This design was run with modified .lib files in place of the original ASAP7 PDK's. Gate delays, capacitances and power were changed (see the excerpt below), so these are not the results of the original ASAP7. The PDK's .lef, .gds and wire RC files are unchanged.

==> config.mk <==
export PLATFORM = asap7
export DESIGN_NAME = result_emitter
export DESIGN_NICKNAME = d
export VERILOG_FILES = /design/src/rtl/result_emitter.sv
export SDC_FILE = /design/constraint.sdc
export NUM_CORES = 1
export LEC_CHECK = 0
export BUFFER_PORTS_ARGS = -buffer_cell BUFx2_ASAP7_75t_R
export CAP_MARGIN = 20
export CORE_UTILIZATION = 45
export CORNER = TC
export DETAILED_ROUTE_END_ITERATION = 6
export GPL_TIMING_DRIVEN = 0
export PLACE_DENSITY = 0.74
export SETUP_SLACK_MARGIN = 10.0
export SYNTH_ARGS = -nofsm -noshare
export SYNTH_HDL_FRONTEND = slang
export SYNTH_SLANG_ARGS = --single-unit
export TC_NLDM_LIB_FILES = /design/modified/asap7sc7p5t_AO_RVT_TT_nldm_211120.lib /design/modified/asap7sc7p5t_INVBUF_RVT_TT_nldm_220122.lib /design/modified/asap7sc7p5t_OA_RVT_TT_nldm_211120.lib /design/modified/asap7sc7p5t_SIMPLE_RVT_TT_nldm_211120.lib /design/modified/asap7sc7p5t_SEQ_RVT_TT_nldm_220123.lib
==> constraint.sdc <==
# times in ps, capacitances in fF
create_clock -name clk -period 1035 [get_ports clk]
set_input_delay 51.75 -clock clk [delete_from_list [all_inputs] [get_ports clk]]
set_output_delay 51.75 -clock clk [all_outputs]
set_load 1 [all_outputs]
==> src/rtl/result_emitter.sv <==
// result_emitter: converts a 16-bit result to decimal ASCII by repeated subtraction and streams it
// over a valid/ready byte sink, terminated by '#'. Define SIGNED_RESULT_EN for two's-complement input.
module result_emitter (
  input  logic        clk,
  input  logic        rst,
  input  logic        start,
  input  logic [15:0] result,
  output logic [7:0]  out_char,
  output logic        out_valid,
  input  logic        out_ready,
  output logic        busy,
  output logic        done
);

  typedef enum logic [2:0] {
    S_IDLE = 3'd0,
    S_CONV = 3'd1,
    S_EMIT = 3'd2,
    S_TERM = 3'd3,
    S_FIN  = 3'd4
  } state_t;

  typedef logic [4:0][3:0] digits_t;

  localparam logic [7:0] CH_MINUS = 8'h2D;
  localparam logic [7:0] CH_TERM  = 8'h23;
  localparam logic [7:0] CH_ZERO  = 8'h30;

  function automatic logic [16:0] pow10(input logic [2:0] i);
    logic [16:0] p;
    case (i)
      3'd0:    p = 17'd1;
      3'd1:    p = 17'd10;
      3'd2:    p = 17'd100;
      3'd3:    p = 17'd1000;
      3'd4:    p = 17'd10000;
      default: p = 17'd1;
    endcase
    return p;
  endfunction

  function automatic logic [7:0] to_ascii(input logic [3:0] d);
    return CH_ZERO + {4'h0, d};
  endfunction

  // Index of the most significant nonzero digit; digit 0 when the value is zero.
  function automatic logic [2:0] msd_of(input digits_t d);
    logic [2:0] m;
    m = 3'd0;
    for (int i = 1; i < 5; i++) begin
      if (d[i] != 4'd0) m = 3'(i);
    end
    return m;
  endfunction

  state_t      state_q, state_d;
  logic [16:0] rem_q, rem_d;
  logic        neg_q, neg_d;
  logic [2:0]  idx_q, idx_d;
  digits_t     digit_q, digit_d;
  logic        sign_pend_q, sign_pend_d;
  logic [7:0]  out_char_q, out_char_d;
  logic        out_valid_q, out_valid_d;
  logic        busy_q, busy_d;
  logic        done_q, done_d;

  logic        sgn_s;
  logic [16:0] mag_s;
  logic [2:0]  msd_s;
  logic        accept_s;

`ifdef SIGNED_RESULT_EN
  // Negation at 17 bits so 16'h8000 yields 32768.
  assign sgn_s = result[15];
  assign mag_s = result[15] ? (17'd0 - {1'b1, result}) : {1'b0, result};
`else
  assign sgn_s = 1'b0;
  assign mag_s = {1'b0, result};
`endif

  assign msd_s    = msd_of(digit_q);
  assign accept_s = out_valid_q & out_ready;

  // Next-state and next-output logic.
  always_comb begin
    state_d     = state_q;
    rem_d       = rem_q;
    neg_d       = neg_q;
    idx_d       = idx_q;
    digit_d     = digit_q;
    sign_pend_d = sign_pend_q;
    out_char_d  = out_char_q;
    out_valid_d = out_valid_q;
    case (state_q)
      S_IDLE: begin
        out_valid_d = 1'b0;
        if (start) begin
          rem_d   = mag_s;
          neg_d   = sgn_s;
          digit_d = '0;
          idx_d   = 3'd4;
          state_d = S_CONV;
        end else begin
          state_d = S_IDLE;
        end
      end
      S_CONV: begin
        if (rem_q >= pow10(idx_q)) begin
          rem_d          = rem_q - pow10(idx_q);
          digit_d[idx_q] = digit_q[idx_q] + 4'd1;
        end else if (idx_q == 3'd0) begin
          state_d     = S_EMIT;
          out_valid_d = 1'b1;
          idx_d       = msd_s;
          sign_pend_d = neg_q;
          out_char_d  = neg_q ? CH_MINUS : to_ascii(digit_q[msd_s]);
        end else begin
          idx_d = idx_q - 3'd1;
        end
      end
      S_EMIT: begin
        if (!accept_s) begin
          state_d = S_EMIT;
        end else if (sign_pend_q) begin
          sign_pend_d = 1'b0;
          out_char_d  = to_ascii(digit_q[idx_q]);
        end else if (idx_q == 3'd0) begin
          state_d    = S_TERM;
          out_char_d = CH_TERM;
        end else begin
          idx_d      = idx_q - 3'd1;
          out_char_d = to_ascii(digit_q[idx_q - 3'd1]);
        end
      end
      S_TERM: begin
        if (accept_s) begin
          state_d     = S_FIN;
          out_valid_d = 1'b0;
          out_char_d  = 8'h00;
        end else begin
          state_d = S_TERM;
        end
      end
      S_FIN: begin
        out_valid_d = 1'b0;
        state_d     = S_IDLE;
      end
      default: begin
        out_valid_d = 1'b0;
        state_d     = S_IDLE;
      end
    endcase
    busy_d = (state_d != S_IDLE);
    done_d = (state_d == S_FIN);
  end

  // State and output registers; reset applies immediately, even mid-transfer.
  always_ff @(posedge clk or negedge rst) begin
    if (!rst) begin
      state_q     <= S_IDLE;
      rem_q       <= 17'd0;
      neg_q       <= 1'b0;
      idx_q       <= 3'd0;
      digit_q     <= '0;
      sign_pend_q <= 1'b0;
      out_char_q  <= 8'h00;
      out_valid_q <= 1'b0;
      busy_q      <= 1'b0;
      done_q      <= 1'b0;
    end else begin
      state_q     <= state_d;
      rem_q       <= rem_d;
      neg_q       <= neg_d;
      idx_q       <= idx_d;
      digit_q     <= digit_d;
      sign_pend_q <= sign_pend_d;
      out_char_q  <= out_char_d;
      out_valid_q <= out_valid_d;
      busy_q      <= busy_d;
      done_q      <= done_d;
    end
  end

  assign out_char  = out_char_q;
  assign out_valid = out_valid_q;
  assign busy      = busy_q;
  assign done      = done_q;

endmodule
==> asap7_excerpts/config.mk <==
# Excerpt of asap7/config.mk
# The design's config.mk overrides what is set with ?=.
export DONT_USE_CELLS          = *x1p*_ASAP7* *xp*_ASAP7*
export DONT_USE_CELLS          += SDF* ICG*
export MIN_ROUTING_LAYER       ?= M2
export MIN_CLK_ROUTING_LAYER   ?= M4
export MAX_ROUTING_LAYER       ?= M7
==> asap7_excerpts/tech.lef <==
# Excerpt of asap7/lef/asap7_tech_1x_201209.lef
LAYER M1
  TYPE ROUTING ;
  DIRECTION VERTICAL ;
  PITCH 0.036 ;
  WIDTH 0.018 ;
END M1
LAYER M2
  TYPE ROUTING ;
  DIRECTION HORIZONTAL ;
  WIDTH 0.018 ;
  PITCH 0.045 0.036 ;
END M2
LAYER M3
  TYPE ROUTING ;
  DIRECTION VERTICAL ;
  PITCH 0.036 ;
  WIDTH 0.018 ;
END M3
LAYER M4
  TYPE ROUTING ;
  DIRECTION HORIZONTAL ;
  PITCH 0.048 ;
  WIDTH 0.024 ;
END M4
LAYER M5
  TYPE ROUTING ;
  DIRECTION VERTICAL ;
  PITCH 0.048 ;
  WIDTH 0.024 ;
END M5
LAYER M6
  TYPE ROUTING ;
  DIRECTION HORIZONTAL ;
  PITCH 0.064 ;
  WIDTH 0.032 ;
END M6
LAYER M7
  TYPE ROUTING ;
  DIRECTION VERTICAL ;
  PITCH 0.064 ;
  WIDTH 0.032 ;
  TYPE ROUTING ;
  DIRECTION VERTICAL ;
END M7
# Excerpt of asap7/lef/asap7sc7p5t_28_R_1x_220121a.lef
SITE asap7sc7p5t
  CLASS CORE ;
  SIZE 0.054 BY 0.270 ;
END asap7sc7p5t
==> asap7_excerpts/setRC.tcl <==
# Excerpt of asap7/setRC.tcl
# Resistance in kohm and capacitance in fF, per um of wire. Final timing uses extracted values instead.
set_layer_rc -layer M2 -resistance 4.62311E-02 -capacitance 1.84542E-01
set_layer_rc -layer M3 -resistance 3.63251E-02 -capacitance 1.53955E-01
set_layer_rc -layer M4 -resistance 2.03083E-02 -capacitance 1.89434E-01
set_layer_rc -layer M5 -resistance 1.93005E-02 -capacitance 1.71593E-01
set_layer_rc -layer M6 -resistance 1.18619E-02 -capacitance 1.76146E-01
set_layer_rc -layer M7 -resistance 1.25311E-02 -capacitance 1.47030E-01
set_wire_rc -signal -resistance 3.23151E-02 -capacitance 1.73323E-01
set_wire_rc -clock -resistance 5.13971E-02 -capacitance 1.44549E-01
==> asap7_excerpts/modified/cells.lib <==
/* modified .lib: these are not the original PDK's values */
/* Excerpt of the modified library that the flow read. It holds, for a selection of cell families,
   the type with the most total area after synthesis (run 1). It also covers part of the worst setup
   path after layout (run 1). Delay tables are given for some arcs of that path, cut to the rows and
   columns near its slews and loads. Of an arc's conditions, only those that set its delay on the
   path are kept. The other tables are samples, cut to their first index points. Units and nominal
   conditions, the same in each file, are given once. Everything else is left out. */
/* /design/modified/asap7sc7p5t_AO_RVT_TT_nldm_211120.lib (modified) */
library (asap7sc7p5t_AO_RVT_TT_nldm_211120) {
  delay_model : table_lookup;
  capacitive_load_unit (1,ff);
  leakage_power_unit : "1pW";
  time_unit : "1ps";
  voltage_unit : "1V";
  nom_voltage : 0.7;
  lu_table_template (delay_template_7x7_x1) {
    variable_1 : input_net_transition;
    variable_2 : total_output_net_capacitance;
  }
  cell (AO21x1_ASAP7_75t_R) {
    area : 0.08748;
    leakage_power () {
      value : 124.973;
    }
    pin (Y) {
      direction : output;
      function : "(A1 * A2) + (B)";
      max_capacitance : 46.08;
    }
    pin (A1) {
      direction : input;
      capacitance : 0.567145;
    }
    pin (A2) {
      direction : input;
      capacitance : 0.58142;
    }
    pin (B) {
      direction : input;
      capacitance : 0.582152;
    }
  }
  cell (AO22x1_ASAP7_75t_R) {
    area : 0.13122;
    pin (Y) {
      direction : output;
      function : "(A1 * A2) + (B1 * B2)";
      max_capacitance : 46.08;
      timing () {
        related_pin : "B1";
        timing_sense : positive_unate;
        timing_type : combinational;
        when : "(!A1 * A2 * B2)";
        cell_rise (delay_template_7x7_x1) {
          index_1 ("10, 20, 40");
          index_2 ("0.72, 1.44, 2.88");
          values ( \
            "27.4047, 31.9818, 39.9947", \
            "30.2152, 34.7886, 42.785", \
            "34.9261, 39.607, 47.7295" \
          );
        }
      }
    }
    pin (A1) {
      direction : input;
      capacitance : 0.380752;
    }
    pin (A2) {
      direction : input;
      capacitance : 0.416748;
    }
    pin (B1) {
      direction : input;
      capacitance : 0.404871;
    }
    pin (B2) {
      direction : input;
      capacitance : 0.431911;
    }
  }
}
/* /design/modified/asap7sc7p5t_INVBUF_RVT_TT_nldm_220122.lib (modified) */
library (asap7sc7p5t_INVBUF_RVT_TT_nldm_211120) {
  lu_table_template (delay_template_7x7_x1) {
    variable_1 : input_net_transition;
    variable_2 : total_output_net_capacitance;
  }
  cell (BUFx2_ASAP7_75t_R) {
    area : 0.0729;
    leakage_power () {
      value : 72.3058;
    }
    pin (Y) {
      direction : output;
      function : "A";
      max_capacitance : 92.16;
      timing () {
        related_pin : "A";
        timing_sense : positive_unate;
        timing_type : combinational;
        cell_fall (delay_template_7x7_x1) {
          index_1 ("40, 80");
          index_2 ("5.76, 11.52");
          values ( \
            "32.5128, 40.6757", \
            "40.4047, 48.6557" \
          );
        }
      }
    }
    pin (A) {
      direction : input;
      capacitance : 0.411395;
    }
  }
  cell (INVx1_ASAP7_75t_R) {
    area : 0.04374;
    leakage_power () {
      value : 55.2515;
    }
    pin (Y) {
      direction : output;
      function : "!A";
      max_capacitance : 46.08;
      timing () {
        related_pin : "A";
        timing_sense : negative_unate;
        timing_type : combinational;
        cell_fall (delay_template_7x7_x1) {
          index_1 ("20, 40");
          index_2 ("2.88, 5.76, 11.52");
          values ( \
            "13.9853, 21.0497, 35.2632", \
            "18.6832, 26.6372, 40.7778" \
          );
        }
      }
    }
    pin (A) {
      direction : input;
      capacitance : 0.576533;
    }
  }
}
/* /design/modified/asap7sc7p5t_OA_RVT_TT_nldm_211120.lib (modified) */
library (asap7sc7p5t_OA_RVT_TT_nldm_211120) {
  lu_table_template (delay_template_7x7_x1) {
    variable_1 : input_net_transition;
    variable_2 : total_output_net_capacitance;
  }
  power_lut_template (power_template_7x7_x1) {
    variable_1 : input_transition_time;
    variable_2 : total_output_net_capacitance;
  }
  cell (OA21x2_ASAP7_75t_R) {
    area : 0.10206;
    leakage_power () {
      value : 167.153;
    }
    pin (Y) {
      direction : output;
      function : "(A1 * B) + (A2 * B)";
      max_capacitance : 92.16;
      internal_power () {
        related_pin : "B";
        when : "(!A1 * A2)";
        rise_power (power_template_7x7_x1) {
          index_1 ("5, 10");
          index_2 ("1.44, 2.88");
          values ( \
            "0.156185, 0.163733", \
            "0.152855, 0.160175" \
          );
        }
      }
    }
    pin (A1) {
      direction : input;
      capacitance : 0.532497;
    }
    pin (A2) {
      direction : input;
      capacitance : 0.561495;
    }
    pin (B) {
      direction : input;
      capacitance : 0.549748;
    }
  }
  cell (OA31x2_ASAP7_75t_R) {
    area : 0.2187;
    pin (Y) {
      direction : output;
      function : "(A1 * B1) + (A2 * B1) + (A3 * B1)";
      max_capacitance : 92.16;
      timing () {
        related_pin : "B1";
        timing_sense : positive_unate;
        timing_type : combinational;
        when : "(A1 * !A2 * !A3)";
        cell_fall (delay_template_7x7_x1) {
          index_1 ("20, 40");
          index_2 ("1.44, 2.88");
          values ( \
            "42.1535, 47.5987", \
            "51.9078, 57.3568" \
          );
        }
      }
    }
    pin (A1) {
      direction : input;
      capacitance : 0.846486;
    }
    pin (A2) {
      direction : input;
      capacitance : 0.850864;
    }
    pin (A3) {
      direction : input;
      capacitance : 1.02109;
    }
    pin (B1) {
      direction : input;
      capacitance : 0.481728;
    }
  }
}
/* /design/modified/asap7sc7p5t_SIMPLE_RVT_TT_nldm_211120.lib (modified) */
library (asap7sc7p5t_SIMPLE_RVT_TT_nldm_211120) {
  lu_table_template (delay_template_7x7_x1) {
    variable_1 : input_net_transition;
    variable_2 : total_output_net_capacitance;
  }
  power_lut_template (power_template_7x7_x1) {
    variable_1 : input_transition_time;
    variable_2 : total_output_net_capacitance;
  }
  cell (AND3x1_ASAP7_75t_R) {
    area : 0.08748;
    leakage_power () {
      value : 101.768;
    }
    pin (Y) {
      direction : output;
      function : "(A * B * C)";
      max_capacitance : 46.08;
      timing () {
        related_pin : "C";
        timing_sense : positive_unate;
        timing_type : combinational;
        cell_rise (delay_template_7x7_x1) {
          index_1 ("20, 40, 80");
          index_2 ("2.88, 5.76");
          values ( \
            "36.2138, 48.0218", \
            "39.3041, 51.1692", \
            "43.9505, 56.0574" \
          );
        }
      }
    }
    pin (A) {
      direction : input;
      capacitance : 0.477702;
    }
    pin (B) {
      direction : input;
      capacitance : 0.447942;
    }
    pin (C) {
      direction : input;
      capacitance : 0.447355;
    }
  }
  cell (FAx1_ASAP7_75t_R) {
    area : 0.20412;
    leakage_power () {
      value : 125.192;
    }
    pin (CON) {
      direction : output;
      function : "(!A * !B) + (!A * !CI) + (!B * !CI)";
      max_capacitance : 46.08;
      timing () {
        related_pin : "B";
        timing_sense : negative_unate;
        timing_type : combinational;
        when : "(!A * CI)";
        cell_rise (delay_template_7x7_x1) {
          index_1 ("40, 80");
          index_2 ("2.88, 5.76");
          values ( \
            "67.8569, 99.3322", \
            "86.4157, 118.142" \
          );
        }
      }
    }
    pin (SN) {
      direction : output;
      function : "(A * B * !CI) + (A * !B * CI) + (!A * B * CI) + (!A * !B * !CI)";
      max_capacitance : 46.08;
    }
    pin (A) {
      direction : input;
      capacitance : 1.37022;
    }
    pin (B) {
      direction : input;
      capacitance : 1.49753;
    }
    pin (CI) {
      direction : input;
      capacitance : 1.12084;
    }
  }
  cell (NAND2x1_ASAP7_75t_R) {
    area : 0.08748;
    leakage_power () {
      value : 72.076;
    }
    pin (Y) {
      direction : output;
      function : "(!A) + (!B)";
      max_capacitance : 46.08;
      internal_power () {
        related_pin : "B";
        rise_power (power_template_7x7_x1) {
          index_1 ("5, 10");
          index_2 ("0.72, 1.44, 2.88");
          values ( \
            "0.188078, 0.19556, 0.201619", \
            "0.180679, 0.186541, 0.193321" \
          );
        }
      }
    }
    pin (A) {
      direction : input;
      capacitance : 0.881263;
    }
    pin (B) {
      direction : input;
      capacitance : 0.881395;
    }
  }
  cell (NAND3x1_ASAP7_75t_R) {
    area : 0.16038;
    pin (Y) {
      direction : output;
      function : "(!A) + (!B) + (!C)";
      max_capacitance : 46.08;
      timing () {
        related_pin : "C";
        timing_sense : negative_unate;
        timing_type : combinational;
        cell_fall (delay_template_7x7_x1) {
          index_1 ("80, 160");
          index_2 ("1.44, 2.88");
          values ( \
            "22.4413, 28.548", \
            "26.3135, 34.403" \
          );
        }
      }
    }
    pin (A) {
      direction : input;
      capacitance : 1.15129;
    }
    pin (B) {
      direction : input;
      capacitance : 1.12169;
    }
    pin (C) {
      direction : input;
      capacitance : 1.07512;
    }
  }
  cell (NOR2x1_ASAP7_75t_R) {
    area : 0.08748;
    leakage_power () {
      value : 50.0583;
    }
    pin (Y) {
      direction : output;
      function : "(!A * !B)";
      max_capacitance : 46.08;
      timing () {
        related_pin : "A";
        timing_sense : negative_unate;
        timing_type : combinational;
        cell_rise (delay_template_7x7_x1) {
          index_1 ("5, 10");
          index_2 ("0.72, 1.44, 2.88");
          values ( \
            "10.2557, 13.356, 19.4637", \
            "11.9173, 15.042, 21.1814" \
          );
        }
      }
    }
    pin (A) {
      direction : input;
      capacitance : 0.75102;
    }
    pin (B) {
      direction : input;
      capacitance : 0.762885;
    }
  }
  cell (OR2x2_ASAP7_75t_R) {
    area : 0.08748;
    pin (Y) {
      direction : output;
      function : "(A) + (B)";
      max_capacitance : 92.16;
      timing () {
        related_pin : "A";
        timing_sense : positive_unate;
        timing_type : combinational;
        cell_fall (delay_template_7x7_x1) {
          index_1 ("10, 20, 40");
          index_2 ("1.44, 2.88");
          values ( \
            "30.0931, 34.2698", \
            "33.2687, 37.4479", \
            "38.9386, 43.1531" \
          );
        }
      }
    }
    pin (A) {
      direction : input;
      capacitance : 0.496583;
    }
    pin (B) {
      direction : input;
      capacitance : 0.510349;
    }
  }
  cell (OR3x1_ASAP7_75t_R) {
    area : 0.08748;
    leakage_power () {
      value : 55.3204;
    }
    pin (Y) {
      direction : output;
      function : "(A) + (B) + (C)";
      max_capacitance : 46.08;
    }
    pin (A) {
      direction : input;
      capacitance : 0.579679;
    }
    pin (B) {
      direction : input;
      capacitance : 0.542001;
    }
    pin (C) {
      direction : input;
      capacitance : 0.542281;
    }
  }
  cell (TIEHIx1_ASAP7_75t_R) {
    area : 0.04374;
    leakage_power () {
      value : 0.859296;
    }
    pin (H) {
      direction : output;
      function : "1";
    }
  }
  cell (XNOR2x2_ASAP7_75t_R) {
    area : 0.16038;
    leakage_power () {
      value : 156.114;
    }
    pin (Y) {
      direction : output;
      function : "(A * B) + (!A * !B)";
      max_capacitance : 92.16;
      timing () {
        related_pin : "B";
        timing_sense : negative_unate;
        timing_type : combinational;
        when : "!A";
        cell_rise (delay_template_7x7_x1) {
          index_1 ("5, 10, 20");
          index_2 ("1.44, 2.88");
          values ( \
            "35.8151, 40.0093", \
            "37.7665, 41.9326", \
            "41.5572, 45.7548" \
          );
        }
      }
    }
    pin (A) {
      direction : input;
      capacitance : 0.748944;
    }
    pin (B) {
      direction : input;
      capacitance : 0.724068;
    }
  }
}
/* /design/modified/asap7sc7p5t_SEQ_RVT_TT_nldm_220123.lib (modified) */
library (asap7sc7p5t_SEQ_RVT_TT_nldm_220123) {
  lu_table_template (delay_template_7x7) {
    variable_1 : input_net_transition;
    variable_2 : total_output_net_capacitance;
  }
  power_lut_template (passive_power_template_7x1) {
    variable_1 : input_transition_time;
  }
  cell (DFFASRHQNx1_ASAP7_75t_R) {
    area : 0.37908;
    leakage_power () {
      value : 251.043;
    }
    pin (QN) {
      direction : output;
      function : "IQN";
      max_capacitance : 46.08;
      timing () {
        related_pin : "CLK";
        timing_sense : non_unate;
        timing_type : rising_edge;
        cell_fall (delay_template_7x7) {
          index_1 ("10, 20, 40");
          index_2 ("1.44, 2.88, 5.76");
          values ( \
            "77.8153, 89.629, 107.087", \
            "82.182, 93.9981, 111.459", \
            "89.5465, 101.366, 118.832" \
          );
        }
      }
    }
    pin (CLK) {
      direction : input;
      capacitance : 0.36569;
      internal_power () {
        when : "(!D * !RESETN * !SETN * !QN)";
        rise_power (passive_power_template_7x1) {
          index_1 ("5, 10");
          values ( \
            "0.210941, 0.208645" \
          );
        }
      }
    }
    pin (D) {
      direction : input;
      capacitance : 0.443726;
    }
    pin (RESETN) {
      direction : input;
      capacitance : 0.584434;
    }
    pin (SETN) {
      direction : input;
      capacitance : 0.852766;
    }
    ff (IQN,IQNN) {
      clear : "!SETN";
      clocked_on : "CLK";
      next_state : "!D";
      preset : "!RESETN";
    }
  }
}
The following results are with the modified .lib, not the original.
# Cells and area after synthesis (run 1), for the excerpt's cell types
[synth_cells_by_type] lib_cell="DFFASRHQNx1" count=51 total_area_um2=19.333
[synth_cells_by_type] lib_cell="OA21x2" count=40 total_area_um2=4.082
[synth_cells_by_type] lib_cell="NAND2x1" count=41 total_area_um2=3.587
[synth_cells_by_type] lib_cell="AO21x1" count=37 total_area_um2=3.237
[synth_cells_by_type] lib_cell="BUFx2" count=36 total_area_um2=2.624
[synth_cells_by_type] lib_cell="AND3x1" count=26 total_area_um2=2.274
[synth_cells_by_type] lib_cell="INVx1" count=46 total_area_um2=2.012
[synth_cells_by_type] lib_cell="OR3x1" count=20 total_area_um2=1.750
[synth_cells_by_type] lib_cell="XNOR2x2" count=10 total_area_um2=1.604
[synth_cells_by_type] lib_cell="NOR2x1" count=10 total_area_um2=0.875
[synth_cells_by_type] lib_cell="AO22x1" count=5 total_area_um2=0.656
[synth_cells_by_type] lib_cell="NAND3x1" count=3 total_area_um2=0.481
[synth_cells_by_type] lib_cell="OR2x2" count=4 total_area_um2=0.350
[synth_cells_by_type] lib_cell="OA31x2" count=1 total_area_um2=0.219
[synth_cells_by_type] lib_cell="FAx1" count=1 total_area_um2=0.204
[synth_cells_by_type] lib_cell="TIEHIx1" count=1 total_area_um2=0.044
[synth_cells_by_type] lib_cell="types not in the excerpt (24)" count=171 total_area_um2=20.747
[synth_cells_by_type] lib_cell="total" count=503 total_area_um2=64.079

# Worst setup path after layout (run 1), arc by arc
# With extracted wires. A load is pins plus wire; the timer also models wire resistance, so a delay can differ from the table's value at that load.
[layout_launch] path_type="reg2reg" launch_clk_at_ps=49.7
[layout_path_arcs] lib_cell="DFFASRHQNx1" pins="CLK -> QN" edges="rise -> fall" wire_delay_in_ps=0.0 input_slew_ps=24.2 fanout=5 load_cap_fF=4.16 cell_delay_ps=103.1
[layout_path_arcs] lib_cell="BUFx2" pins="A -> Y" edges="fall -> fall" wire_delay_in_ps=0.4 input_slew_ps=62.8 fanout=10 load_cap_fF=7.46 cell_delay_ps=39.0
[layout_path_arcs] lib_cell="INVx1" pins="A -> Y" edges="fall -> rise" wire_delay_in_ps=0.8 input_slew_ps=27.2 fanout=4 load_cap_fF=2.16 cell_delay_ps=15.5
[layout_path_arcs] lib_cell="BUFx2" pins="A -> Y" edges="rise -> rise" wire_delay_in_ps=0.1 input_slew_ps=19.5 fanout=10 load_cap_fF=8.42 cell_delay_ps=30.1
[layout_path_arcs] lib_cell="AND3x1" pins="C -> Y" edges="rise -> rise" wire_delay_in_ps=1.4 input_slew_ps=36.2 fanout=5 load_cap_fF=3.54 cell_delay_ps=41.3
[layout_path_arcs] lib_cell="INVx1" pins="A -> Y" edges="rise -> fall" wire_delay_in_ps=0.3 input_slew_ps=37.8 fanout=6 load_cap_fF=7.90 cell_delay_ps=30.9
[layout_path_arcs] lib_cell="FAx1" pins="B -> CON" edges="fall -> rise" wire_delay_in_ps=0.6 input_slew_ps=46.6 fanout=4 load_cap_fF=3.81 cell_delay_ps=81.0
[layout_path_arcs] lib_cell="NAND3x1" pins="C -> Y" edges="rise -> fall" wire_delay_in_ps=0.2 input_slew_ps=121.3 fanout=3 load_cap_fF=2.18 cell_delay_ps=28.0
[layout_path_arcs] lib_cell="OA31x2" pins="B1 -> Y" edges="fall -> fall" wire_delay_in_ps=0.2 input_slew_ps=32.3 fanout=1 load_cap_fF=0.47 cell_delay_ps=44.5
[layout_path_arcs] lib_cell="OA211x2" pins="B -> Y" edges="fall -> fall" wire_delay_in_ps=0.0 input_slew_ps=13.5 fanout=4 load_cap_fF=3.87 cell_delay_ps=58.2
[layout_path_arcs] lib_cell="OA22x2" pins="A1 -> Y" edges="fall -> fall" wire_delay_in_ps=0.4 input_slew_ps=33.2 fanout=2 load_cap_fF=2.20 cell_delay_ps=44.2
[layout_path_arcs] lib_cell="OR2x2" pins="A -> Y" edges="fall -> fall" wire_delay_in_ps=0.4 input_slew_ps=19.7 fanout=2 load_cap_fF=1.87 cell_delay_ps=34.3
[layout_path_arcs] lib_cell="XNOR2x2" pins="B -> Y" edges="fall -> rise" wire_delay_in_ps=0.2 input_slew_ps=15.8 fanout=2 load_cap_fF=1.60 cell_delay_ps=40.4
[layout_path_arcs] lib_cell="AO22x1" pins="B1 -> Y" edges="rise -> rise" wire_delay_in_ps=0.1 input_slew_ps=17.4 fanout=1 load_cap_fF=0.65 cell_delay_ps=29.0
[layout_path_arcs] lib_cell="AO22x2" pins="A2 -> Y" edges="rise -> rise" wire_delay_in_ps=0.0 input_slew_ps=15.7 fanout=1 load_cap_fF=0.79 cell_delay_ps=30.5
[layout_path_end] arrival_ps=704.9 required_ps=1063.7 setup_slack_ps=358.8

The following results are with the modified .lib, not the original.
==> flow_metrics.env, run 1 <==
export IMPL_finalCritPeriodShare=0.653
export IMPL_slew_viol_final=0
export IMPL_first_pass_iters=4
export IMPL_timing_hold_ws_ps=9.96
export IMPL_syn_area_um2=64.1
export IMPL_worst_slack_ps=359
export IMPL_n_antenna_cell=0
export IMPL_drtIter0Drc=128
export IMPL_postLayoutCellArea_um2=71.7
export IMPL_die_w_um=13.9
export IMPL_start_util=0.465
export IMPL_nets=610
export IMPL_finalPower_uw=121
export IMPL_coreArea_um2=138
export IMPL_fillerInstances=734
export IMPL_crit_arrival_ps=705
export IMPL_io_buffers=28
export IMPL_path_clk_slew_ps=24
export IMPL_die_area_um2=194
export IMPL_drive_above_1_share=0.351
export IMPL_synth_seq_cells=51
export IMPL_yosysSeqAreaShare=0.302
export IMPL_cts_inserted_buffers=5
export IMPL_rows=43
export IMPL_min_period_ps=676
export IMPL_worstPathMaxFanout=10
export IMPL_htreeDepth=2
export IMPL_cts_sinks=51
export IMPL_fin_tns_setup_ps=0
export IMPL_drc=0
export IMPL_ant_nets=0
export IMPL_wl_per_cell_um=2.37
export IMPL_setup_viol=0
export IMPL_multiInputGateArea_um2=39.0
export IMPL_dp_hpwl_um=1170
export IMPL_dr_total_vias=5361
export IMPL_cts_resized=0
export IMPL_vias_per_cell=7.93
export IMPL_worst_slew_pin_slew_ps=174
export IMPL_cellPowerDensity_nw_per_um2=1700
export IMPL_required_ps=1064
export IMPL_hp_class="in2async"
export IMPL_place_ws_ps=370
export IMPL_tritoncts="done"
export IMPL_p_leak_uw=0.0505
export IMPL_ir_worst_vdd_mv=0.599
export IMPL_die_h_um=13.9
export IMPL_gp_congestion=0.608
export IMPL_skew_ps=3.48
export IMPL_cts_root_buffer_cell="BUFx4"
export IMPL_syn_inst=503
export IMPL_synth_distinct_cells=40
export IMPL_path_class="reg2reg"
export IMPL_grt_first_pass_wirelength_um=2500
export IMPL_seqCellArea_um2=19.3
export IMPL_groute_usage_overall=0.101
export IMPL_finalHoldViolations=0
export IMPL_rsz0062_at_grt="false"
export IMPL_cp_start_kind="register"
export IMPL_grt_overflow=0
export IMPL_clockBufferDepth=2
export IMPL_cp_end_kind="register"
export IMPL_grt_pass1_vias=4925
export IMPL_slew_headroom=0.458
export IMPL_drt_wl_total_um=1600
export IMPL_cts_setup_buffers=0
export IMPL_clk_latency_ps=50
export IMPL_yosys_warnings=1
export IMPL_grt_max_degree=52
export IMPL_maxCapViolCount=0
export IMPL_synth_area_per_cell_um2=0.127
export IMPL_fmax_mhz=1480
export IMPL_area_growth_pct=11.8
export IMPL_holdBufCountCts=0
export IMPL_outcome="completed"
export IMPL_dpl_cell_area_um2=70.9
export IMPL_io_pins=31
## cells by family after synthesis
logic type / share of synthesized area
DFF: 0.302
and+or+nand+nor: 0.203
AOI/OAI and AO/OA: 0.371
xor gates and xnor gates: 0.0300
other: 0.00137
adders and majority gates: 0.00523
buffers and inverters: 0.0878
## cells in the mapped netlist (all sizes together)
master / instances / area [µm²]
AO21: 37 / 3.24
NOR2: 10 / 0.875
FA: 1 / 0.204
OAI22: 18 / 2.62
OA31: 1 / 0.219
TIEHI: 1 / 0.0437
OA22: 10 / 1.46
OR3: 20 / 1.75
AND2: 24 / 2.16
AND4: 6 / 0.612
AND5: 2 / 0.233
BUF: 45 / 3.62
AO31: 1 / 0.233
OA222: 1 / 0.175
NAND2: 42 / 3.73
AO32: 14 / 1.63
OR2: 4 / 0.350
INV: 46 / 2.01
OA211: 29 / 3.38
OA21: 40 / 4.08
DFFASRHQN: 51 / 19.3
AND3: 26 / 2.27
AO22: 7 / 0.948
OAI21: 14 / 1.63
AO221: 10 / 1.46
XNOR2: 10 / 1.60
AOI211: 3 / 0.525
TIELO: 1 / 0.0437
XOR2: 2 / 0.321
OR4: 5 / 0.510
AOI21: 15 / 1.75
AOI22: 3 / 0.437
MAJ: 1 / 0.131
NAND3: 3 / 0.481
## where the power goes
group | leakage (µW) | switching [µW] | internal (µW) | total (µW)
clock | 0.000610 | 18.1 | 6.14 | 24.3
sequential | 0.00726 | 0.813 | 32.1 | 32.9
combinational | 0.0427 | 39.0 | 25.2 | 64.3
total | 0.0505 | 58.0 | 63.4 | 121
## state kept, by name (all words and copies together), names as in the netlist
name       count
digit_q       20
rem_q         17
out_char       6
idx_q          3
state_q        2
busy           1
done           1
out_valid      1
## worst paths after layout
path | start | end | slack [ps] | depth (start not counted)
worst min register to register | rem_q[11] | rem_q[11] | 76 | 1
worst max-delay path | idx_q[0] | rem_q[8] | 359 | 14
worst max register to register | idx_q[0] | rem_q[8] | 359 | 14
min in group clk | result[6] | rem_q[6] | 18 | 3
max in group asynchronous | rst | digit_q[7] | 977 | 1
worst min-delay path | rst | out_valid | 10 | 1
## stage by stage
| stage | cells | util |
|---|---|---|
| 3_5_place_dp | 668 | 0.514 |
| 4_1_cts | 676 | 0.520 |
| 2_1_floorplan | 554 | - |
| 6_report | 676 | 0.520 |
| 5_1_grt | 676 | 0.520 |
| 3_3_place_gp | 668 | 0.514 |
## routing by layer
layer | routed length, µm | part of all wire | vias up | global-route usage
M1 | - | - | 1936 | -
M2 | 539 | 0.34 | 2965 | 0.227
M3 | 828 | 0.52 | 419 | 0.215
M4 | 199 | 0.12 | 41 | 0.0226
M5 | 36 | 0.022 | 0 | 0.0242
M6 | 0 | 0 | 0 | 0
M7 | 0 | 0 | - | 0
## placed cells by master (no fill, tap or decap), types with 4 or more instances in the layout
| cell type | netlist | final |
|---|---|---|
| AOI21x1 | 15 | 15 |
| AO22x1 | 5 | 5 |
| OA211x2 | 29 | 29 |
| OR2x2 | 4 | 4 |
| XNOR2x2 | 10 | 10 |
| AND3x1 | 26 | 26 |
| OAI21x1 | 14 | 14 |
| OR4x1 | 5 | 5 |
| INVx1 | 46 | 46 |
| AND2x2 | 23 | 23 |
| BUFx4 | 0 | 5 |
| NOR2x1 | 10 | 10 |
| AO32x1 | 14 | 14 |
| TIEHIx1 | 1 | 51 |
| BUFx3 | 5 | 5 |
| OA21x2 | 40 | 40 |
| OR3x1 | 20 | 20 |
| AO221x1 | 10 | 10 |
| OA22x2 | 10 | 10 |
| AND4x1 | 6 | 6 |
| NAND2x1 | 41 | 41 |
| DFFASRHQNx1 | 51 | 51 |
| AO21x1 | 37 | 37 |
| BUFx2 | 36 | 64 |
| OAI22x1 | 18 | 18 |
## critical path: stages, from the launching register on
cell and delay (ps):
DFFASRHQNx1 103, BUFx2 39, INVx1 15, BUFx2 30, AND3x1 41, INVx1 31
FAx1 81, NAND3x1 28, OA31x2 44, OA211x2 58, OA22x2 44, OR2x2 34
XNOR2x2 40, AO22x1 29, AO22x2 30
## cell type report
| class | instances | area share |
|---|---|---|
| inverters | 46 | 0.0281 |
| well taps | 86 | 0.0350 |
| plain buffers | 45 | 0.0505 |
| tie cells | 53 | 0.0323 |
| repair buffers | 28 | 0.0285 |
| clock inverters | 2 | 0.00244 |
| multi-input cells | 359 | 0.545 |
| flip-flops and latches | 51 | 0.270 |
| clock buffers | 6 | 0.00875 |
(Power assumes the default switching activity.)
==> inputs of run 2 (changes only) <==
--- a/config.mk
+++ b/config.mk
@@ -5,6 +5,7 @@
 export SDC_FILE = /design/constraint.sdc
 export NUM_CORES = 1
 export LEC_CHECK = 0
+export ABC_AREA = 1
 export BUFFER_PORTS_ARGS = -buffer_cell BUFx2_ASAP7_75t_R
 export CAP_MARGIN = 20
 export CORE_UTILIZATION = 45
==> constraint.sdc (replaced) <==
# times in ps, capacitances in fF
create_clock -name clk -period 660 [get_ports clk]
set_input_delay 33 -clock clk [delete_from_list [all_inputs] [get_ports clk]]
set_output_delay 33 -clock clk [all_outputs]
set_load 1 [all_outputs]
The following results are with the modified .lib, not the original.
==> flow_metrics.env, run 2 <==
export IMPL_stdcell_count=779
export IMPL_synth_seq_cells=51
export IMPL_required_ps=688
export IMPL_drtIter0Drc=68
export IMPL_grt_overflow=0
export IMPL_timing_hold_ws_ps=-2.52
export IMPL_cts_root_buffer_cell="BUFx4"
export IMPL_slew_viol_final=0
export IMPL_cp_num_buf_inv=2
export IMPL_grt_first_pass_wirelength_um=2360
export IMPL_ir_worst_vdd_mv=2.72
export IMPL_endpoint="rem_q[13]"
export IMPL_path_delay_family="simple AND/OR/NAND/NOR gates"
export IMPL_syn_inst=600
export IMPL_slowest_stage="DFFASRHQNx1"
export IMPL_yosys_warnings=1
export IMPL_yosysSeqAreaShare=0.265
export IMPL_dp_hpwl_um=1140
export IMPL_multiInputGateArea_um2=47.5
export IMPL_holdBufCountCts=0
export IMPL_cts_sinks=51
export IMPL_mostFrequentLayoutCell="NAND2x1"
export IMPL_finalCritPeriodShare=0.790
export IMPL_worstPathMaxFanout=10
export IMPL_crit_arrival_ps=550
export IMPL_coreArea_um2=158
export IMPL_drt_wl_total_um=1460
export IMPL_fillerInstances=836
export IMPL_gp_congestion=0.563
export IMPL_worst_slew_pin_slew_ps=169
export IMPL_clk_latency_ps=48
export IMPL_max_stage_delay_ps=102
export IMPL_die_h_um=14.7
export IMPL_rsz0062_at_grt="false"
export IMPL_io_pins=31
export IMPL_drc=0
export IMPL_synth_commonest_cells="119 x NAND2x1, 102 x NOR2x1, 88 x INVx1"
export IMPL_postSynth_asyncResetShare=1.00
export IMPL_die_w_um=14.7
export IMPL_path_clk_slew_ps=21
export IMPL_slew_headroom=0.473
export IMPL_hp_class="in2async"
export IMPL_reg2reg_to="rem_q[13]"
export IMPL_cts_resized=0
export IMPL_yosys_area_top_type="DFFASRHQNx1"
export IMPL_synth_most_common_cell="NAND2x1"
export IMPL_vias_per_cell=6.41
export IMPL_fin_tns_setup_ps=0
export IMPL_maxCapViolCount=0
export IMPL_syn_area_um2=72.9
export IMPL_io_buffers=28
export IMPL_ff2ff_path_depth=14
export IMPL_cts_inserted_buffers=5
export IMPL_startpoint="idx_q[2]"
export IMPL_grt_pass1_vias=4814
export IMPL_start_util=0.462
export IMPL_cp_end_kind="register"
export IMPL_cts_setup_buffers=0
export IMPL_n_antenna_cell=0
export IMPL_setup_viol=0
export IMPL_tritoncts="done"
export IMPL_finalHoldViolations=7
export IMPL_cp_cell_sequence="INVx3, NOR2x2, NAND2x1, NAND2x1, NAND2x1, NOR2x2, NOR3x2, OAI21x1, NAND3x2, NOR3x2, NOR2x2, BUFx6f, OAI21x1, NAND2x2"
export IMPL_synth_area_per_cell_um2=0.121
export IMPL_path_class="reg2reg"
export IMPL_dr_total_vias=4997
export IMPL_synth_top_area_share=0.265
export IMPL_grt_max_degree=52
export IMPL_fmax_mhz=1920
export IMPL_htreeDepth=2
export IMPL_synth_flop_cell="DFFASRHQNx1"
export IMPL_largest_reg_flops=20
export IMPL_first_pass_iters=2
export IMPL_ant_nets=0
export IMPL_r2r_setup_slack_ps=139
export IMPL_seqCellArea_um2=19.3
export IMPL_violations="negative hold slack"
export IMPL_clockBufferDepth=2
export IMPL_regMostFlops="digit_q"
export IMPL_rows=46
export IMPL_wl_per_cell_um=1.87
export IMPL_ys_top_cells_by_area="DFFASRHQNx1 27%, NAND2x1 14%, NOR2x1 12%"
export IMPL_outcome="complete, but fails checks"
export IMPL_cellPowerDensity_nw_per_um2=9480
export IMPL_cp_depth=14
export IMPL_cp_start_kind="register"
export IMPL_groute_usage_overall=0.0861
export IMPL_min_period_ps=521
export IMPL_mostFrequentLayoutCells="119 x NAND2x1, 102 x NOR2x1, 88 x INVx1"
export IMPL_dp_cells=771
export IMPL_drive_above_1_share=0.198
export IMPL_r2r_start="idx_q[2]"
export IMPL_skew_ps=3.43
export IMPL_die_area_um2=217
export IMPL_nets=707
export IMPL_p_leak_uw=0.0445
export IMPL_synth_distinct_cells=35
export IMPL_area_growth_pct=10.7
-- run 2: cell types whose count changed in the layout (fill, tap and decap cells not counted), moves of 18 or more --
cell     delta
NOR3x1     +25
BUFx2      -28
NOR2x1     +92
OA21x2     -32
OA211x2    -29
NAND2x1    +78
INVx1      +42
OAI22x1    -18
OAI21x1    +21
-- run 2: cell type report --
| type | instances | area share |
|---|---|---|
| Multi-Input combinational cell | 439 | 0.589 |
| Sequential cell | 51 | 0.240 |
| Tie cell | 53 | 0.0287 |
| Tap cell | 92 | 0.0333 |
| Clock buffer | 8 | 0.0101 |
| Buffer | 14 | 0.0219 |
| Timing Repair Buffer | 28 | 0.0253 |
| Inverter | 94 | 0.0524 |
-- run 2: power by group --
group | total [µW] | leakage (µW) | internal [µW] | switching (µW)
registers | 119 | 0.00715 | 97.1 | 21.5
logic | 609 | 0.0368 | 206 | 403
clock network | 36.7 | 0.000497 | 10.8 | 25.9
total | 765 | 0.0445 | 314 | 450
-- run 2: per-layer routing --
| metal | vias up | global-route usage | wire (µm) |
|---|---|---|---|
| M7 | - | 0 | 0 |
| M3 | 273 | 0.183 | 739 |
| M6 | 0 | 0 | 0 |
| M4 | 23 | 0.0195 | 141 |
| M2 | 2723 | 0.196 | 546 |
| M1 | 1978 | - | - |
| M5 | 0 | 0.0183 | 29 |
-- run 2: how the worst min path moves through the flow --
stage	to	slack, ps	startpoint	cells past startpoint
after global placement	digit_q[2]	56	rst	1
after CTS	digit_q[1]	0.2	rst	1
after global routing	out_char[2]	3	rst	1
after detailed placement	digit_q[1]	57	rst	1
after floorplan	busy	5	rst	0
final	out_char[2]	-3	rst	1
-- run 2: per-stage QoR --
stage	instance area (µm²)	util	total power (µW)	setup slack (ps)	hold WS [ps]
2_1_floorplan	75.1	-	654	205	5.49
3_3_place_gp	79.8	0.506	719	153	55.6
3_5_place_dp	79.8	0.506	729	145	56.6
4_1_cts	80.6	0.512	767	143	0.161
5_1_grt	80.6	0.512	805	120	3.04
6_report	80.6	0.512	765	139	-2.52
-- run 2: cell families after synthesis --
group / share of synthesized area
AOI/OAI and AO/OA: 0.150
xor gates and xnor gates: 0.0352
adders and majority gates: 0.00280
buffers and inverters: 0.0822
DFF: 0.265
other: 0.00120
and+or+nand+nor: 0.463
==> inputs of run 3 (changes only) <==
--- a/config.mk
+++ b/config.mk
@@ -5,14 +5,14 @@
 export SDC_FILE = /design/constraint.sdc
 export NUM_CORES = 1
 export LEC_CHECK = 0
-export ABC_AREA = 1
+export ABC_AREA = 0
 export BUFFER_PORTS_ARGS = -buffer_cell BUFx2_ASAP7_75t_R
 export CAP_MARGIN = 20
 export CORE_UTILIZATION = 45
 export CORNER = TC
 export DETAILED_ROUTE_END_ITERATION = 6
 export GPL_TIMING_DRIVEN = 0
-export PLACE_DENSITY = 0.74
+export PLACE_DENSITY = 0.76
 export SETUP_SLACK_MARGIN = 10.0
 export SYNTH_ARGS = -nofsm -noshare
 export SYNTH_HDL_FRONTEND = slang
==> constraint.sdc (replaced) <==
# times in ps, capacitances in fF
create_clock -name clk -period 460 [get_ports clk]
set_input_delay 23 -clock clk [delete_from_list [all_inputs] [get_ports clk]]
set_output_delay 23 -clock clk [all_outputs]
set_load 1 [all_outputs]
The following results are with the modified .lib, not the original.
==> flow_metrics.env, run 3 (synthesis results as in run 1) <==
export IMPL_crit_arrival_ps=567
export IMPL_path_clk_slew_ps=22
export IMPL_fmax_mhz=1860
export IMPL_wl_per_cell_um=2.34
export IMPL_cts_inserted_buffers=5
export IMPL_die_h_um=13.9
export IMPL_die_w_um=13.9
export IMPL_cp_end_kind="register"
export IMPL_worstPathMaxFanout=2
export IMPL_place_ws_ps=-157
export IMPL_clockBufferDepth=2
export IMPL_required_ps=491
export IMPL_ff2ff_path_depth=16
export IMPL_slew_headroom=0.559
export IMPL_htreeDepth=2
export IMPL_cts_root_buffer_cell="BUFx4"
export IMPL_cp_start_kind="register"
export IMPL_reg2reg_to="rem_q[8]"
export IMPL_grt_max_degree=42
export IMPL_die_area_um2=194
export IMPL_fin_tns_setup_ps=-1750
export IMPL_setup_viol=49
export IMPL_n_antenna_cell=0
export IMPL_grt_pass1_vias=5198
export IMPL_dr_total_vias=5786
export IMPL_outcome="complete, but fails checks"
export IMPL_mostFrequentLayoutCell="BUFx2"
export IMPL_violations="negative setup slack"
export IMPL_dp_hpwl_um=1160
export IMPL_largest_reg_flops=20
export IMPL_wirelength_m2_um=577
export IMPL_first_pass_iters=4
export IMPL_cellPowerDensity_nw_per_um2=3820
export IMPL_r2r_setup_slack_ps=-77
export IMPL_dr_wl_m4_um=213
export IMPL_gp_congestion=0.611
export IMPL_coreArea_um2=138
export IMPL_min_period_ps=537
export IMPL_finalCritPeriodShare=1.17
export IMPL_area_growth_pct=24.6
export IMPL_regMostFlops="digit_q"
export IMPL_fillerInstances=705
export IMPL_slew_viol_final=0
export IMPL_mostFrequentLayoutCells="62 x BUFx2, 51 x DFFASRHQNx1, 51 x TIEHIx1"
export IMPL_nets=667
export IMPL_rows=43
export IMPL_rsz0062_at_grt="true"
export IMPL_path_class="reg2reg"
export IMPL_clk_latency_ps=49
export IMPL_hp_class="in2async"
export IMPL_start_util=0.465
export IMPL_finalHoldViolations=0
export IMPL_maxCapViolCount=0
export IMPL_worst_slack_ps=-76.7
export IMPL_r2r_start="idx_q[2]"
export IMPL_tritoncts="done"
export IMPL_ant_nets=0
export IMPL_io_pins=31
export IMPL_grt_overflow=0
export IMPL_io_buffers=28
export IMPL_m3WireLength_um=878
export IMPL_p_leak_uw=0.0596
export IMPL_skew_ps=3.04
export IMPL_timing_hold_ws_ps=4.84
export IMPL_drtIter0Drc=189
export IMPL_groute_usage_overall=0.108
export IMPL_cts_sinks=51
export IMPL_worst_slew_pin_slew_ps=141
export IMPL_grt_first_pass_wirelength_um=2660
export IMPL_ir_worst_vdd_mv=1.30
export IMPL_drc=0
export IMPL_drive_above_1_share=0.422
export IMPL_vias_per_cell=7.89
export IMPL_drt_wl_total_um=1720
run 3: report_power, final:
group          switching (µW)  total, µW  leakage (µW)  internal (µW)
sequential               1.54       73.9       0.00726           72.3
clock                    38.9       52.2      0.000527           13.3
combinational             100        179        0.0518           78.6
run 3: area by class of cell:
type / count / area, µm² / area share
plain buffers: 45 / 4.64 / 0.0581
clock buffers: 6 / 0.627 / 0.00786
clock inverters: 2 / 0.131 / 0.00164
inverters: 46 / 2.07 / 0.0259
multi-input cells: 359 / 39.8 / 0.498
flip-flops and latches: 51 / 19.3 / 0.242
well taps: 86 / 2.51 / 0.0314
tie cells: 53 / 2.32 / 0.0290
repair buffers: 85 / 8.43 / 0.106
run 3: worst max-delay path by stage:
| stage | from | end | slack, ps |
|---|---|---|---|
| after CTS | idx_q[0] | rem_q[8] | -67 |
| after global placement | idx_q[0] | rem_q[8] | -152 |
| after detailed placement | idx_q[0] | rem_q[8] | -157 |
| after global routing | idx_q[0] | rem_q[8] | -90 |
| final | idx_q[2] | rem_q[8] | -77 |
| after floorplan | idx_q[0] | rem_q[8] | -111 |
run 3: through the flow:
stage          utilization  power [µW]  cells  cell area [µm²]
2_1_floorplan            -         198    554             66.8
4_1_cts              0.572         298    728             79.0
6_report             0.579         305    733             79.8
3_5_place_dp         0.517         219    668             71.3
3_3_place_gp         0.517         218    668             71.3
5_1_grt              0.579         316    733             79.8
run 3: critical path: stages (launching register included):
cell	delay, ps
DFFASRHQNx1	77
BUFx3	23
BUFx12f	14
BUFx12f	13
XNOR2x2	37
NAND2x1	15
FAx1	40
BUFx3	26
NAND3x2	12
BUFx3	18
OR3x1	37
AO22x1	37
OA22x2	36
OR2x2	32
XNOR2x2	40
AO22x1	29
AO22x2	31
run 3: routing by layer:
layer | up-vias | global-route usage | share of wire
M5 | 0 | 0.0289 | 0.027
M7 | - | 0 | 0
M4 | 43 | 0.0224 | 0.12
M3 | 526 | 0.231 | 0.51
M6 | 0 | 0 | 0
M2 | 3168 | 0.242 | 0.34
M1 | 2049 | - | -
run 3: repair_timing:
| action | 4_1_cts | 5_1_grt |
|---|---|---|
| pin swaps | 43 | 21 |
| resized for setup | 34 | 9 |
| endpoints found under the hold margin | 54 | 0 |
| endpoints found under the setup margin | 49 | 49 |
| setup buffers | 44 | 7 |
| cloned | 2 | 0 |
| hold buffers | 6 | 0 |
